### src/rtl/seq_mult_bcd_disp_if.sv
// Operand/result bundle for seq_mult_bcd_disp: the start/busy/done handshake plus result outputs.
// The master issues start with a/b; the slave answers with busy, a one-cycle done and held results.
interface seq_mult_bcd_disp_if #(
    parameter int WIDTH  = 4,
    parameter int DIGITS = 3
);
    logic                  start;
    logic [WIDTH-1:0]      a;
    logic [WIDTH-1:0]      b;
    logic                  busy;
    logic                  done;
    logic [2*WIDTH-1:0]    product;
    logic [7*DIGITS-1:0]   seg;

    modport master (
        output start, a, b,
        input  busy, done, product, seg
    );

    modport slave (
        input  start, a, b,
        output busy, done, product, seg
    );
endinterface

### src/rtl/seq_mult_bcd_disp.sv
// Sequential shift-add multiplier followed by a double-dabble BCD converter driving DIGITS
// 7-segment digits. Handshake: start is taken only in IDLE; busy covers MULT..DONE; done pulses once.
module seq_mult_bcd_disp #(
    parameter int WIDTH          = 4,
    parameter int DIGITS         = 3,
    parameter int BLANK_LZ       = 0,
    parameter int SEG_ACTIVE_LOW = 0
) (
    input  logic               clk,
    input  logic               rst_n,
    seq_mult_bcd_disp_if.slave bus
);
    localparam int PW = 2 * WIDTH;
    localparam int BW = 4 * DIGITS;
    localparam int CW = $clog2(PW + 1);

    function automatic int dec_digits(input int w);
        logic [127:0] v;
        int           n;
        v = (128'd1 << w) - 128'd1;
        v = v * v;
        n = 1;
        v = v / 128'd10;
        while (v != 128'd0) begin
            n++;
            v = v / 128'd10;
        end
        return n;
    endfunction

    localparam int NEED_DIGITS = dec_digits(WIDTH);

    generate
        if (DIGITS < NEED_DIGITS) begin : g_digits_check
            $error("seq_mult_bcd_disp: DIGITS too small for the largest WIDTH-bit product");
        end
    endgenerate

    typedef enum logic [1:0] {IDLE, MULT, CONV, DONE} state_t;

    state_t          state_q, state_d;
    logic [CW-1:0]   cnt_q;
    logic [PW-1:0]   mcand_q;
    logic [WIDTH-1:0] mplier_q;
    logic [PW-1:0]   acc_q;
    logic [PW-1:0]   acc_sum;
    logic [PW-1:0]   bin_q;
    logic [BW-1:0]   bcd_q;
    logic [BW-1:0]   bcd_adj;
    logic [BW-1:0]   bcd_shift;
    logic [PW-1:0]   product_q;
    logic [BW-1:0]   disp_q;
    logic [7*DIGITS-1:0] seg_d;
    logic            lead;
    logic [3:0]      nib;
    logic [6:0]      raw;

    function automatic logic [6:0] seg7(input logic [3:0] d);
        case (d)
            4'd0:    seg7 = 7'b1111110;
            4'd1:    seg7 = 7'b0110000;
            4'd2:    seg7 = 7'b1101101;
            4'd3:    seg7 = 7'b1111001;
            4'd4:    seg7 = 7'b0110011;
            4'd5:    seg7 = 7'b1011011;
            4'd6:    seg7 = 7'b1011111;
            4'd7:    seg7 = 7'b1110000;
            4'd8:    seg7 = 7'b1111111;
            4'd9:    seg7 = 7'b1111011;
            default: seg7 = 7'b0000000;
        endcase
    endfunction

    always_ff @(posedge clk) begin
        if (!rst_n) state_q <= IDLE;
        else        state_q <= state_d;
    end

    always_comb begin
        state_d = state_q;
        case (state_q)
            IDLE:    if (bus.start) state_d = MULT;
            MULT:    if (cnt_q == CW'(WIDTH - 1)) state_d = CONV;
            CONV:    if (cnt_q == CW'(PW - 1)) state_d = DONE;
            DONE:    state_d = IDLE;
            default: state_d = IDLE;
        endcase
    end

    always_comb begin
        acc_sum = acc_q + (mplier_q[0] ? mcand_q : {PW{1'b0}});
        bcd_adj = bcd_q;
        for (int i = 0; i < DIGITS; i++) begin
            if (bcd_q[4*i +: 4] >= 4'd5) bcd_adj[4*i +: 4] = bcd_q[4*i +: 4] + 4'd3;
        end
        bcd_shift = {bcd_adj[BW-2:0], bin_q[PW-1]};
    end

    // Result registers load only on the last conversion step, so outputs never show partial values.
    always_ff @(posedge clk) begin
        if (!rst_n) begin
            cnt_q     <= '0;
            mcand_q   <= '0;
            mplier_q  <= '0;
            acc_q     <= '0;
            bin_q     <= '0;
            bcd_q     <= '0;
            product_q <= '0;
            disp_q    <= '0;
        end else begin
            case (state_q)
                IDLE: begin
                    if (bus.start) begin
                        mcand_q  <= {{WIDTH{1'b0}}, bus.a};
                        mplier_q <= bus.b;
                        acc_q    <= '0;
                        cnt_q    <= '0;
                    end
                end
                MULT: begin
                    acc_q    <= acc_sum;
                    mcand_q  <= mcand_q << 1;
                    mplier_q <= mplier_q >> 1;
                    if (cnt_q == CW'(WIDTH - 1)) begin
                        cnt_q <= '0;
                        bin_q <= acc_sum;
                        bcd_q <= '0;
                    end else begin
                        cnt_q <= cnt_q + CW'(1);
                    end
                end
                CONV: begin
                    bcd_q <= bcd_shift;
                    bin_q <= bin_q << 1;
                    if (cnt_q == CW'(PW - 1)) begin
                        cnt_q     <= '0;
                        product_q <= acc_q;
                        disp_q    <= bcd_shift;
                    end else begin
                        cnt_q <= cnt_q + CW'(1);
                    end
                end
                default: ;
            endcase
        end
    end

    // Walk from the most significant digit down; lead stays set while only zeros have been seen.
    always_comb begin
        seg_d = '0;
        lead  = 1'b1;
        nib   = '0;
        raw   = '0;
        for (int k = DIGITS - 1; k >= 0; k--) begin
            nib = disp_q[4*k +: 4];
            if (nib != 4'd0) lead = 1'b0;
            raw = ((BLANK_LZ != 0) && lead && (k != 0)) ? 7'b0000000 : seg7(nib);
            seg_d[7*k +: 7] = (SEG_ACTIVE_LOW != 0) ? ~raw : raw;
        end
    end

    assign bus.busy    = (state_q != IDLE);
    assign bus.done    = (state_q == DONE);
    assign bus.product = product_q;
    assign bus.seg     = seg_d;
endmodule

### src/flat_wrapper.sv
// flat-port wrapper written by rule: the top's interface ports become plain ports
module seq_mult_bcd_disp_flat 
#(
    parameter int WIDTH          = 4,
    parameter int DIGITS         = 3,
    parameter int BLANK_LZ       = 0,
    parameter int SEG_ACTIVE_LOW = 0
)
  (clk, rst_n, bus_start, bus_a, bus_b, bus_busy, bus_done, bus_product, bus_seg);
  seq_mult_bcd_disp_if #(.WIDTH(WIDTH), .DIGITS(DIGITS)) bus_i ();
  input  logic clk;
  input  logic rst_n;
  input wire logic [$bits(bus_i.start)-1:0] bus_start;
  input wire logic [$bits(bus_i.a)-1:0] bus_a;
  input wire logic [$bits(bus_i.b)-1:0] bus_b;
  output wire logic [$bits(bus_i.busy)-1:0] bus_busy;
  output wire logic [$bits(bus_i.done)-1:0] bus_done;
  output wire logic [$bits(bus_i.product)-1:0] bus_product;
  output wire logic [$bits(bus_i.seg)-1:0] bus_seg;
  assign bus_i.start = bus_start;
  assign bus_i.a = bus_a;
  assign bus_i.b = bus_b;
  assign bus_busy = bus_i.busy;
  assign bus_done = bus_i.done;
  assign bus_product = bus_i.product;
  assign bus_seg = bus_i.seg;
  seq_mult_bcd_disp #(.WIDTH(WIDTH), .DIGITS(DIGITS), .BLANK_LZ(BLANK_LZ), .SEG_ACTIVE_LOW(SEG_ACTIVE_LOW)) u_core (.clk(clk), .rst_n(rst_n), .bus(bus_i));
endmodule
### config.mk
export PLATFORM = asap7
export DESIGN_NAME = seq_mult_bcd_disp_flat
export DESIGN_NICKNAME = d
export VERILOG_FILES = /design/src/rtl/seq_mult_bcd_disp_if.sv /design/src/rtl/seq_mult_bcd_disp.sv /design/src/flat_wrapper.sv
export SDC_FILE = /design/constraint.sdc
export NUM_CORES = 1
export LEC_CHECK = 0
export BUFFER_PORTS_ARGS = -buffer_cell BUFx2_ASAP7_75t_R
export CAP_MARGIN = 15
export CORE_MARGIN = 1
export CORE_UTILIZATION = 50
export CORNER = WC
export CTS_CLUSTER_SIZE = 10
export DETAILED_ROUTE_END_ITERATION = 6
export GPL_ROUTABILITY_DRIVEN = 0
export PLACE_DENSITY_LB_ADDON = 0.15
export SYNTH_ARGS = -nofsm -noshare
export SYNTH_HDL_FRONTEND = slang
export SYNTH_SLANG_ARGS = --single-unit
export TNS_END_PERCENT = 5
### constraint.sdc
# times in ps, capacitances in fF
create_clock -name clk -period 665 [get_ports clk]
set_clock_uncertainty 5 [all_clocks]
set_input_delay 99.75 -clock clk [delete_from_list [all_inputs] [get_ports clk]]
set_output_delay 99.75 -clock clk [all_outputs]
set_load 5 [all_outputs]
# Word level (Yosys, flattened, before mapping)
# Memories as Yosys holds them, arrays and structs flattened. A register that Yosys moved wholly into a read port is not among the register bits.
# Index checks and enable logic that the tools add are counted.
[classes]
muxes = 28
reduce_logical = 10
n_eq_ne = 8
n_addsub = 5
n_lt_le_gt_ge = 3
[op_table]
columns = ["op", "count"]
rows = [
  ["4-bit 2-to-1 mux", 12],
  ["8-bit one-hot mux with 2 select lines", 3],
  ["8-bit 2-to-1 mux", 4],
  ["12-bit one-hot mux with 2 select lines", 1],
  ["4-bit by 3-bit >= comparator with 1-bit output, second input constant", 3],
  ["12-bit 2-to-1 mux", 1],
  ["4-bit one-hot mux with 3 select lines", 1],
  ["4-bit by 2-bit adder with 4-bit output, second input constant", 2],
  ["8-bit adder", 1],
  ["2-bit one-hot mux with 4 select lines", 1],
  ["4-bit one-hot mux with 2 select lines", 1],
  ["2-bit AND reduction", 4],
  ["2-bit 2-to-1 mux", 3],
  ["2-bit nonzero test", 3],
  ["4-bit by 1-bit adder with 4-bit output, second input constant", 1],
  ["2-bit equality test, second input constant", 2],
  ["4-bit by 2-bit equality test with 1-bit output, second input constant", 1],
  ["4-bit by 3-bit equality test with 1-bit output, second input constant", 1],
  ["2-bit by 1-bit != test with 1-bit output, second input constant", 2],
  ["3-bit by 2-bit adder with 3-bit output, second input constant", 1],
  ["3-bit 2-to-1 mux", 1],
  ["3-bit AND reduction", 1],
  ["3-bit nonzero test", 1],
  ["2-bit by 1-bit equality test with 1-bit output, second input constant", 1],
  ["other kinds (2)", 2],
]
[totals]
wordCells = 66
regBits = 66
mem_bits_ro = 336
memories = 3
[memory_table]
columns = ["memory", "depth", "word_bits", "read_ports", "rd_ports_with_merged_regs", "wr", "line", "source"]
rows = [
  ["(no name shown)", 16, 7, 1, 1, 0, "seq_mult_bcd_disp.sv:59", "case (d)"],
  ["(no name shown)", 16, 7, 1, 1, 0, "seq_mult_bcd_disp.sv:59", ""],
  ["(no name shown)", 16, 7, 1, 1, 0, "seq_mult_bcd_disp.sv:59", ""],
]

# Longest topological paths before layout
# Gate-level depths: netlist (run 1).
[logic_depth]
ltp_word = 4
depth_mapped = 11

# Worst setup path after synthesis (run 1)
# No wires, ideal clock.
[synth_timing]
path_type = "register to register"
start = "register u_core.mplier_q[0]"
end = "register u_core.bin_q[6]"
arrival_ps = 522.1
t_required_ps = 651.5
slack_ps = 129.4
stages_incl_launch_ff = 12
n_path_buf = 3
setup_time_ps = 8.5
path_cell_list = "DFFHQNx1 -> BUFx2 -> BUFx2 -> NOR2x1 -> FAx1 -> OA211x2 -> OR4x1 -> OA21x2 -> XNOR2x1 -> AO21x1 -> OA211x2 -> BUFx2"
[synth_between]
elab_chain_len = 4
[synth_lines]
columns = ["item", "line", "source"]
rows = [
  ["start: declaration", "seq_mult_bcd_disp.sv:44", "logic [WIDTH-1:0] mplier_q;"],
  ["start signal: assignment", "seq_mult_bcd_disp.sv:115", "mplier_q <= bus.b;"],
  ["start signal: assignment", "seq_mult_bcd_disp.sv:123", "mplier_q <= mplier_q >> 1;"],
  ["8-bit 2-to-1 mux", "seq_mult_bcd_disp.sv:91", "acc_sum = acc_q + (mplier_q[0] ? mcand_q : {PW{1'b0}});"],
  ["8-bit adder", "seq_mult_bcd_disp.sv:91", ""],
  ["8-bit 2-to-1 mux", "seq_mult_bcd_disp.sv:124", "if (cnt_q == CW'(WIDTH - 1)) begin"],
  ["8-bit one-hot mux with 2 select lines", "seq_mult_bcd_disp.sv:111", "case (state_q)"],
  ["end signal: assignment", "seq_mult_bcd_disp.sv:126", "bin_q <= acc_sum;"],
  ["end signal: assignment", "seq_mult_bcd_disp.sv:134", "bin_q <= bin_q << 1;"],
  ["end: declaration", "seq_mult_bcd_disp.sv:47", "logic [PW-1:0] bin_q;"],
]
# No other way between the ends. The select of a mux whose other input is x is not followed.
# A chain may end at the register's enable or synchronous reset.

# Worst setup path after layout (run 1)
[layout_timing]
start = "register u_core.state_q[1]"
end = "register u_core.bus.seg[13] (netlist name)"
[layout_between]
elab_chain_len = 4
[layout_lines]
columns = ["item", "line", "source"]
rows = [
  ["start: declaration", "seq_mult_bcd_disp.sv:41", "state_t state_q, state_d;"],
  ["start signal: assignment", "seq_mult_bcd_disp.sv:76", "else state_q <= state_d;"],
  ["2-bit equality test", "seq_mult_bcd_disp.sv:111", ""],
  ["2-bit AND reduction (no source line)", "--", ""],
  ["4-bit 2-to-1 mux (no source line) (2 in a row)", "--", ""],
]
# No other way between the ends.

==> results.toml, run 1 <==
[run_status]
outcome = "finished clean"

[yosys]
ys_top_cells_by_area = "DFFHQNx1 (37%), AND2x2 (5.8%), NAND2x1 (5.8%)"
synth_area_sq_um = 68.45
synth_fa_ha_area_share_pct = 1.363
syn-instance-count = 542
yosys.area_share.simple_pct = 20.47
synth.yosys.warnings = 1
syn-num-nets = 555
synth_comb_area_leader = "compound AO/OA/AOI/OAI gates"
yosys.cell_types.count = 40
synth_xor_area_share_pct = 4.707
ys_seq_area_share_pct = 37.06
synth_compound_area_share_pct = 25.18
syn_area_per_cell_sq_um = 0.1263
ys_ff_latch = 87
synth_top_area_share_pct = 37.06
yosys.area.top_type = "DFFHQNx1"

[routing]
drt-m2-wl_microns = 451
drc = 0
viasPerCell = 6.691
wl_per_cell_microns = 1.687
wl_m3_microns = 538
wl_m4_microns = 60
antenna_left = 0
dr_total_vias = 4302
detail_route.first_pass.iterations = 3
first_iter_violations = 119
wl_microns = 1085

[setup_path]
start_kind = "register"
r2r_cells = 8
cp.depth = 8
worstPathRequired_ps = 735
reg2reg_from = "u_core.state_q[1]"
critPathLaunch = "u_core.state_q[1]"
path_buf_inv = 1
cp.arrival_ps = 670
cpPeakStageDelay_ps = 131
crit_slowest_cell = "DFFHQNx1"
worstPathCellList = "OR2x2, OR4x1, AND2x2, OR3x2, INVx3, OR3x1, AO21x1, OA21x2"
cp_max_fo = 17
critPathTopFamily = "simple AND/OR/NAND/NOR gates"
critPathKind = "reg -> reg"
cp-end-kind = "register"

[floorplan]
rows = 43
core_sq_um = 135.4
die_area_sq_um = 187.7
ios = 42
die_y_microns = 13.70
die_w_microns = 13.70
start_util_pct = 50.55

[run]
cap_viol_max_count = 0

[grt]
grt_pass1_vias = 4082
grt_pass1_wl_microns = 1830
grt_max_degree = 36
grtUsageTotal_pct = 7.368
overflow = 0

[sta]
fmax_mhz = 1667
hold_violations = 0
period_minus_slack_ps = 600.0
finalCritPeriodShare_pct = 90.23
slew_violations = 0
setup_viol_count_final = 0
worstMarginPinSlew_ps = 218.7
grt_setup_unrepaired = "no"
fin_setup_tns_ps = 0
layout_setup_ws_ps = 64.98
slew_headroom_pct = 31.65

[pwr]
ir_worst_vdd_v = 0.001164
cellPowerDensity_nw_per_um2 = 3025
power.leakage_nw = 994.4

[clocking]
numCtsBuffers = 9
cts_root_buf = "BUFx4"
clockBufferDepth = 2
clock_latency_ps = 95
cts_tree = "built"
ctsHoldBuffers = 0
htreeDepth = 3
cts.sinks = 87
cts_setup_buffers = 0
post_cts_resized = 0
path_clk_slew_ps = 39

[cells_and_area]
drive_gt1_share_pct = 36.27
layout.nets = 565
seq_area_sq_um = 25.37
fillers = 726
area_growth_pct = 5.304
multi_input_area_sq_um = 35.40
antenna_cells = 0

[placement]
portBuffers = 41
post-place-ws_ps = 71.70
hpwl_microns = 793.9

[hold_path]
min_path_type = "in -> reg"
min_path_cells = 3
holdCritStartpoint = "bus_b[3]"
## state kept, by name, summed over array words and instances (netlist names)
| name | count |
|---|---|
| u_core.acc_q | 8 |
| u_core.bcd_q | 12 |
| u_core.bin_q | 8 |
| u_core.bus.product | 8 |
| u_core.bus.seg | 14 |
| u_core.cnt_q | 4 |
| u_core.disp_q | 12 |
| u_core.mcand_q | 8 |
| u_core.mplier_q | 4 |
| u_core.raw | 7 |
| u_core.state_q | 2 |
## through the flow
stage / utilization (%) / instances / cell area [sq um] / hold WS [ps] / power [mW]
6_report: 53.23 / 643 / 72.08 / 53.26 / 0.2180
5_1_grt: 53.23 / 643 / 72.08 / 45.31 / 0.2247
4_1_cts: 53.23 / 643 / 72.08 / 48.84 / 0.2198
3_5_place_dp: 51.85 / 627 / 70.22 / 80.17 / 0.1450
3_3_place_gp: 51.85 / 627 / 70.22 / 79.13 / 0.1448
2_1_floorplan: - / 542 / 68.45 / 75.99 / 0.1429
## where the power goes
group	total (mW)	internal, mW	leakage (nW)	switching [mW]
clock network	0.0782	0.0387	32.4	0.0395
logic	0.0147	0.00577	726	0.00820
registers	0.125	0.123	236	0.00200
## cell usage in the layout, fill, tap and decap left out, types with 10 or more instances in the layout
cell type	instances
OA21x2	16
OR3x1	18
AND3x1	10
DFFHQNx1	87
OAI22x1	10
OA211x2	29
AO21x1	38
INVx1	65
NOR2x1	20
XNOR2x2	14
BUFx2	53
OR2x2	10
OAI21x1	13
NAND2x1	45
AND2x2	45
AO32x1	14
## cell families (layout without fill, tap and decap cells)
group / after synthesis / after routing
xor gates and xnor gates: 20 / 20
adders and majority gates: 6 / 6
AOI/OAI and AO/OA: 149 / 149
and+or+nand+nor: 157 / 157
buffers and inverters: 123 / 138
DFF: 87 / 87
## area by class of cell
| cell class | count | area share (%) |
|---|---|---|
| repair buffers | 51 | 5.158 |
| multi-input cells | 332 | 49.11 |
| clock inverters | 1 | 0.1011 |
| clock buffers | 15 | 2.488 |
| well taps | 86 | 3.479 |
| inverters | 71 | 4.470 |
| flip-flops and latches | 87 | 35.19 |
## worst paths after layout
path	end	slack, ps
worst min-delay path	u_core.mplier_q[3]	53
worst max register to register	u_core.bus.seg[13]	65
worst min register to register	u_core.mplier_q[2]	80
worst max-delay path	u_core.bus.seg[13]	65
## worst reg2reg max path: cells and delay by family, from the launching register on
kind / cells / stage delay (ps)
flops: 1 / 131
buf+inv: 1 / 23
compound gates: 2 / 67
simple gates: 5 / 355
## cell usage after synthesis
master and n:
OAI22x1 10, INVx2 4, XOR2x2 5, NAND2x2 2
FAx1 2, AOI21x1 9, NOR2x1 20, AOI22x1 4
AND2x4 1, INVx1 65, BUFx12f 1, OAI21x1 13
OR3x2 1, XNOR2x1 1, XNOR2x2 14, BUFx4f 1
AO31x2 1, AND5x1 1, OR4x1 2, DFFHQNx1 87
OA22x2 1, AND2x2 45, OA211x2 29, AO22x1 2
AO32x1 14, OR2x2 10, AOI211x1 9, AO221x1 3
AND4x1 2, NAND2x1 45, OA21x2 16, MAJx2 4
AND3x1 10, OR3x1 18, BUFx5 1, BUFx6f 5
BUFx2 42, AO21x1 38, BUFx3 2, INVx3 2
## layer usage
layer,GRT usage (%),share of wire (%),up-vias
M1,-,-,1804
M4,2.164,5.5,37
M6,0,0,0
M2,16.29,42,2304
M7,0,0,-
M5,3.020,3.2,0
M3,14.53,50,157
No activity file was read; power rests on OpenSTA's default activity.
==> run 2: changes to the inputs <==
clock period = 719 ps   (was 665 ps; I/O delays follow)
==> results.toml, run 2 (synthesis gave the netlist of run 1 again) <==
[cells_and_area]
largest_register_ffs = 14
layout_common_cells = "DFFHQNx1 (87), INVx1 (65), BUFx2 (51), NAND2x1 (45), AND2x2 (45)"
final_common_cell = "DFFHQNx1"
antenna_cells = 0
area_growth_pct = 4.729
fin_util_pct = 52.94
fin_cells = 640
drive_gt1_share_pct = 35.92
layout.nets = 562

[floorplan]
die_w_microns = 13.70
core_sq_um = 135.4
die_y_microns = 13.70
rows = 43
start_util_pct = 50.55
die_area_sq_um = 187.7
ios = 42

[sta]
period_minus_slack_ps = 600.3
finalCritPeriodShare_pct = 83.50
fmax_mhz = 1666
fin_setup_tns_ps = 0
slew_headroom_pct = 31.29
layout_setup_ws_ps = 118.7
slew_violations = 0
setup_viol_count_final = 0
worstMarginPinSlew_ps = 219.9
grt_setup_unrepaired = "no"
hold_violations = 0

[placement]
portBuffers = 41
post-place-ws_ps = 126.4
hpwl_microns = 782.7
dp.cells = 624

[routing]
first_iter_violations = 126
drc = 0
wl_per_cell_microns = 1.678
dr_total_vias = 4314
antenna_left = 0
wl_microns = 1074
viasPerCell = 6.741
detail_route.first_pass.iterations = 4

[clocking]
htreeDepth = 3
cts_tree = "built"
clockBufferDepth = 2
cts.sinks = 87
post_cts_resized = 0
cts_root_buf = "BUFx4"
numCtsBuffers = 9
path_clk_slew_ps = 40
clock_latency_ps = 94
ctsHoldBuffers = 0
cts_setup_buffers = 0

[pwr]
power.leakage_nw = 984.6
ir_worst_vdd_v = 0.001220
cellPowerDensity_nw_per_um2 = 2740
finalPower_uw = 196.4

[run_status]
outcome = "finished clean"

[grt]
grt_pass1_wl_microns = 1793
grt_pass1_vias = 4062
grt_max_degree = 29
overflow = 0
grtUsageTotal_pct = 7.171

[setup_path]
r2r_cells = 6
worstPathCellList = "OR2x2, OR4x1, AOI211x1, AO21x1, AOI22x1, OA21x2"
worstPathRequired_ps = 786
rrSetupSlack_ps = 119
critPathTopFamily = "compound AO/OA/AOI/OAI gates"
critPathKind = "reg -> reg"
start_kind = "register"
reg2reg_from = "u_core.cnt_q[2]"
cpPeakStageDelay_ps = 157
cp.arrival_ps = 668
cp_max_fo = 17
crit_slowest_cell = "AOI211x1"
path_buf_inv = 0
cp-end-kind = "register"
timing.rr.end = "u_core.bus.seg[14]"

[hold_path]
holdCritStartpoint = "bus_a[0]"
hold_path_end = "u_core.mcand_q[0]"
min_path_cells = 3
min_path_type = "in -> reg"

[run]
cap_viol_max_count = 0
[run 2: changes by cell type in the layout (fill, tap and decap cells not counted)]
cell / delta
BUFx10: -1
BUFx4f: -1
INVx3: +1
BUFx2: -2
[run 2: worst max-delay path by stage]
stage                              end  cells past startpoint                from
floorplan              u_core.bin_q[6]                     11  u_core.mplier_q[0]
global placement    u_core.bus.seg[14]                      6     u_core.cnt_q[2]
detailed placement  u_core.bus.seg[14]                      6     u_core.cnt_q[2]
CTS                 u_core.bus.seg[14]                      6     u_core.cnt_q[2]
global route        u_core.bus.seg[14]                      6     u_core.cnt_q[2]
finish              u_core.bus.seg[14]                      6     u_core.cnt_q[2]
[run 2: final cells by class]
class	instances	area [sq um]
clock buffer	14	1.545
clock inverter	2	0.1458
fill	704	63.73
inverter	71	3.222
multi-input combinational	332	35.40
sequential	87	25.37
tap	86	2.508
timing repair buffer	48	3.499
[run 2: stage by stage]
step / hold WS [ps] / instance area (sq um)
floorplan: 75.99 / 68.45
finish: 65.85 / 71.69
CTS: 62.29 / 71.69
global placement: 80.07 / 70.00
global route: 59.72 / 71.69
detailed placement: 81.95 / 70.00
[run 2: layer usage]
layer | track usage, % | vias up | routed length [microns]
M1 | - | 1798 | -
M2 | 15.39 | 2316 | 443
M3 | 14.82 | 165 | 538
M4 | 2.123 | 35 | 63
M5 | 2.520 | 0 | 29
M6 | 0 | 0 | 0
M7 | 0 | - | 0
[run 2: tightest hold or removal path, delay by kind of cell]
family          cells  cell delay (ps)
compound gates      1               28
simple gates        1               28
buf+inv             1               23
[run 2: power by group]
| part | internal (mW) | leakage [nW] | switching (mW) | total, mW |
|---|---|---|---|---|
| Clock | 0.0308 | 28.3 | 0.0364 | 0.0672 |
| Sequential | 0.114 | 236 | 0.00170 | 0.116 |
| Combinational | 0.00523 | 720 | 0.00770 | 0.0136 |
| Total | 0.150 | 985 | 0.0458 | 0.196 |
==> run 3: changes to the inputs <==
clock period = 540 ps   (was 719 ps; I/O delays follow)
==> results.toml, run 3 (synthesis gave the netlist of run 1 again) <==
[run_status]
outcome = "finished clean"

[placement]
placedInstanceArea_sq_um = 71.40
portBuffers = 41
hpwl_microns = 819
dp.cells = 642
post-place-ws_ps = 44.08

[clocking]
clockBufferDepth = 2
cts_tree = "built"
cts_root_buf = "BUFx4"
htreeDepth = 3
path_clk_slew_ps = 38
cts.sinks = 87
numCtsBuffers = 9
cts_setup_buffers = 0
post_cts_resized = 0
ctsHoldBuffers = 0
clock_latency_ps = 95

[sta]
hold_violations = 0
fmax_mhz = 2001
finalCritPeriodShare_pct = 92.55
worstMarginPinSlew_ps = 200.8
setup_viol_count_final = 0
period_minus_slack_ps = 499.8
fin_setup_tns_ps = 0
grt_setup_unrepaired = "no"
slew_headroom_pct = 37.26
slew_violations = 0
layout_setup_ws_ps = 40.25

[setup_path]
critPathKind = "reg -> reg"
r2r_cells = 9
crit_slowest_cell = "DFFHQNx1"
crit_top_cell = "OA211x2"
cpPeakStageDelay_ps = 109
worstPathRequired_ps = 626
cp.arrival_ps = 586
rrSetupSlack_ps = 40
cp_max_fo = 5
start_kind = "register"
cp-end-kind = "register"
worstPathCellList = "OR3x1, INVx1, FAx1, OA211x2, OR4x1, OA21x2, XNOR2x1, AO21x1, OA211x2"

[pwr]
power.leakage_nw = 1012
cellPowerDensity_nw_per_um2 = 3509
ir_worst_vdd_v = 0.001419

[floorplan]
start_util_pct = 50.55
die_area_sq_um = 187.7
die_w_microns = 13.70
ios = 42
rows = 43
die_y_microns = 13.70
core_sq_um = 135.4

[routing]
dr_total_vias = 4383
wl_microns = 1101
antenna_left = 0
drc = 0
first_iter_violations = 90
wl_per_cell_microns = 1.673
viasPerCell = 6.661
detail_route.first_pass.iterations = 4

[grt]
overflow = 0
grt_pass1_wl_microns = 1867
grtUsageTotal_pct = 7.549
grt_max_degree = 24
grt_pass1_vias = 4169

[hold_path]
min_path_cells = 3
min_path_type = "in -> reg"

[cells_and_area]
area_growth_pct = 6.518
fin_cells = 658
drive_gt1_share_pct = 37.94
layout.nets = 580
antenna_cells = 0
largest_register_ffs = 14
final_area_sq_um = 72.91
fin_util_pct = 53.84
final_common_cell = "DFFHQNx1"
layout_common_cells = "DFFHQNx1 (87), BUFx2 (69), INVx1 (65), NAND2x1 (45), AND2x2 (45)"

[run]
cap_viol_max_count = 0
run 3: power breakdown:
part           internal [mW]  total, mW  switching (mW)
sequential             0.151      0.153         0.00172
clock                 0.0357     0.0830          0.0473
combinational        0.00782     0.0196          0.0110
run 3: path summary, 6_finish.rpt:
| check | from | end |
|---|---|---|
| setup / recovery | u_core.mcand_q[0] | u_core.bin_q[6] |
| setup reg to reg | u_core.mcand_q[0] | u_core.bin_q[6] |
| hold / removal | bus_a[0] | u_core.mcand_q[0] |
| hold reg to reg | u_core.bin_q[1] | u_core.bin_q[2] |
run 3: final cells by class:
type,instances,area [sq um]
Sequential cell,87,25.37
Clock buffer,16,1.516
Inverter,71,3.222
Fill cell,727,62.50
Multi-Input combinational cell,332,35.40
Timing Repair Buffer,66,4.899
Tap cell,86,2.508
run 3: through the flow:
stage                     total power, mW  hold slack [ps]
final                              0.2559            33.12
after detailed placement           0.1793            79.67
after CTS                          0.2580            29.15
after floorplan                    0.1757            75.99
after global routing               0.2638            24.46
after global placement             0.1790            79.20
run 3: critical path: cells and delay by family (launching register included):
| family | cells | cell delay [ps] |
|---|---|---|
| AOI/OAI and AO/OA | 4 | 166 |
| xor gates and xnor gates | 1 | 33 |
| buffers and inverters | 1 | 24 |
| adders and majority gates | 1 | 35 |
| DFF | 1 | 109 |
| and+or+nand+nor | 2 | 123 |
run 3: layer usage:
layer | part of all wire [%] | vias up | wire (microns) | track usage, %
M4 | 6.3 | 36 | 69 | 2.227
M2 | 41 | 2331 | 454 | 16.67
M3 | 49 | 182 | 544 | 14.92
M5 | 3.0 | 0 | 33 | 3.020
M1 | - | 1834 | - | -
M6 | 0 | 0 | 0 | 0
M7 | 0 | - | 0 | 0
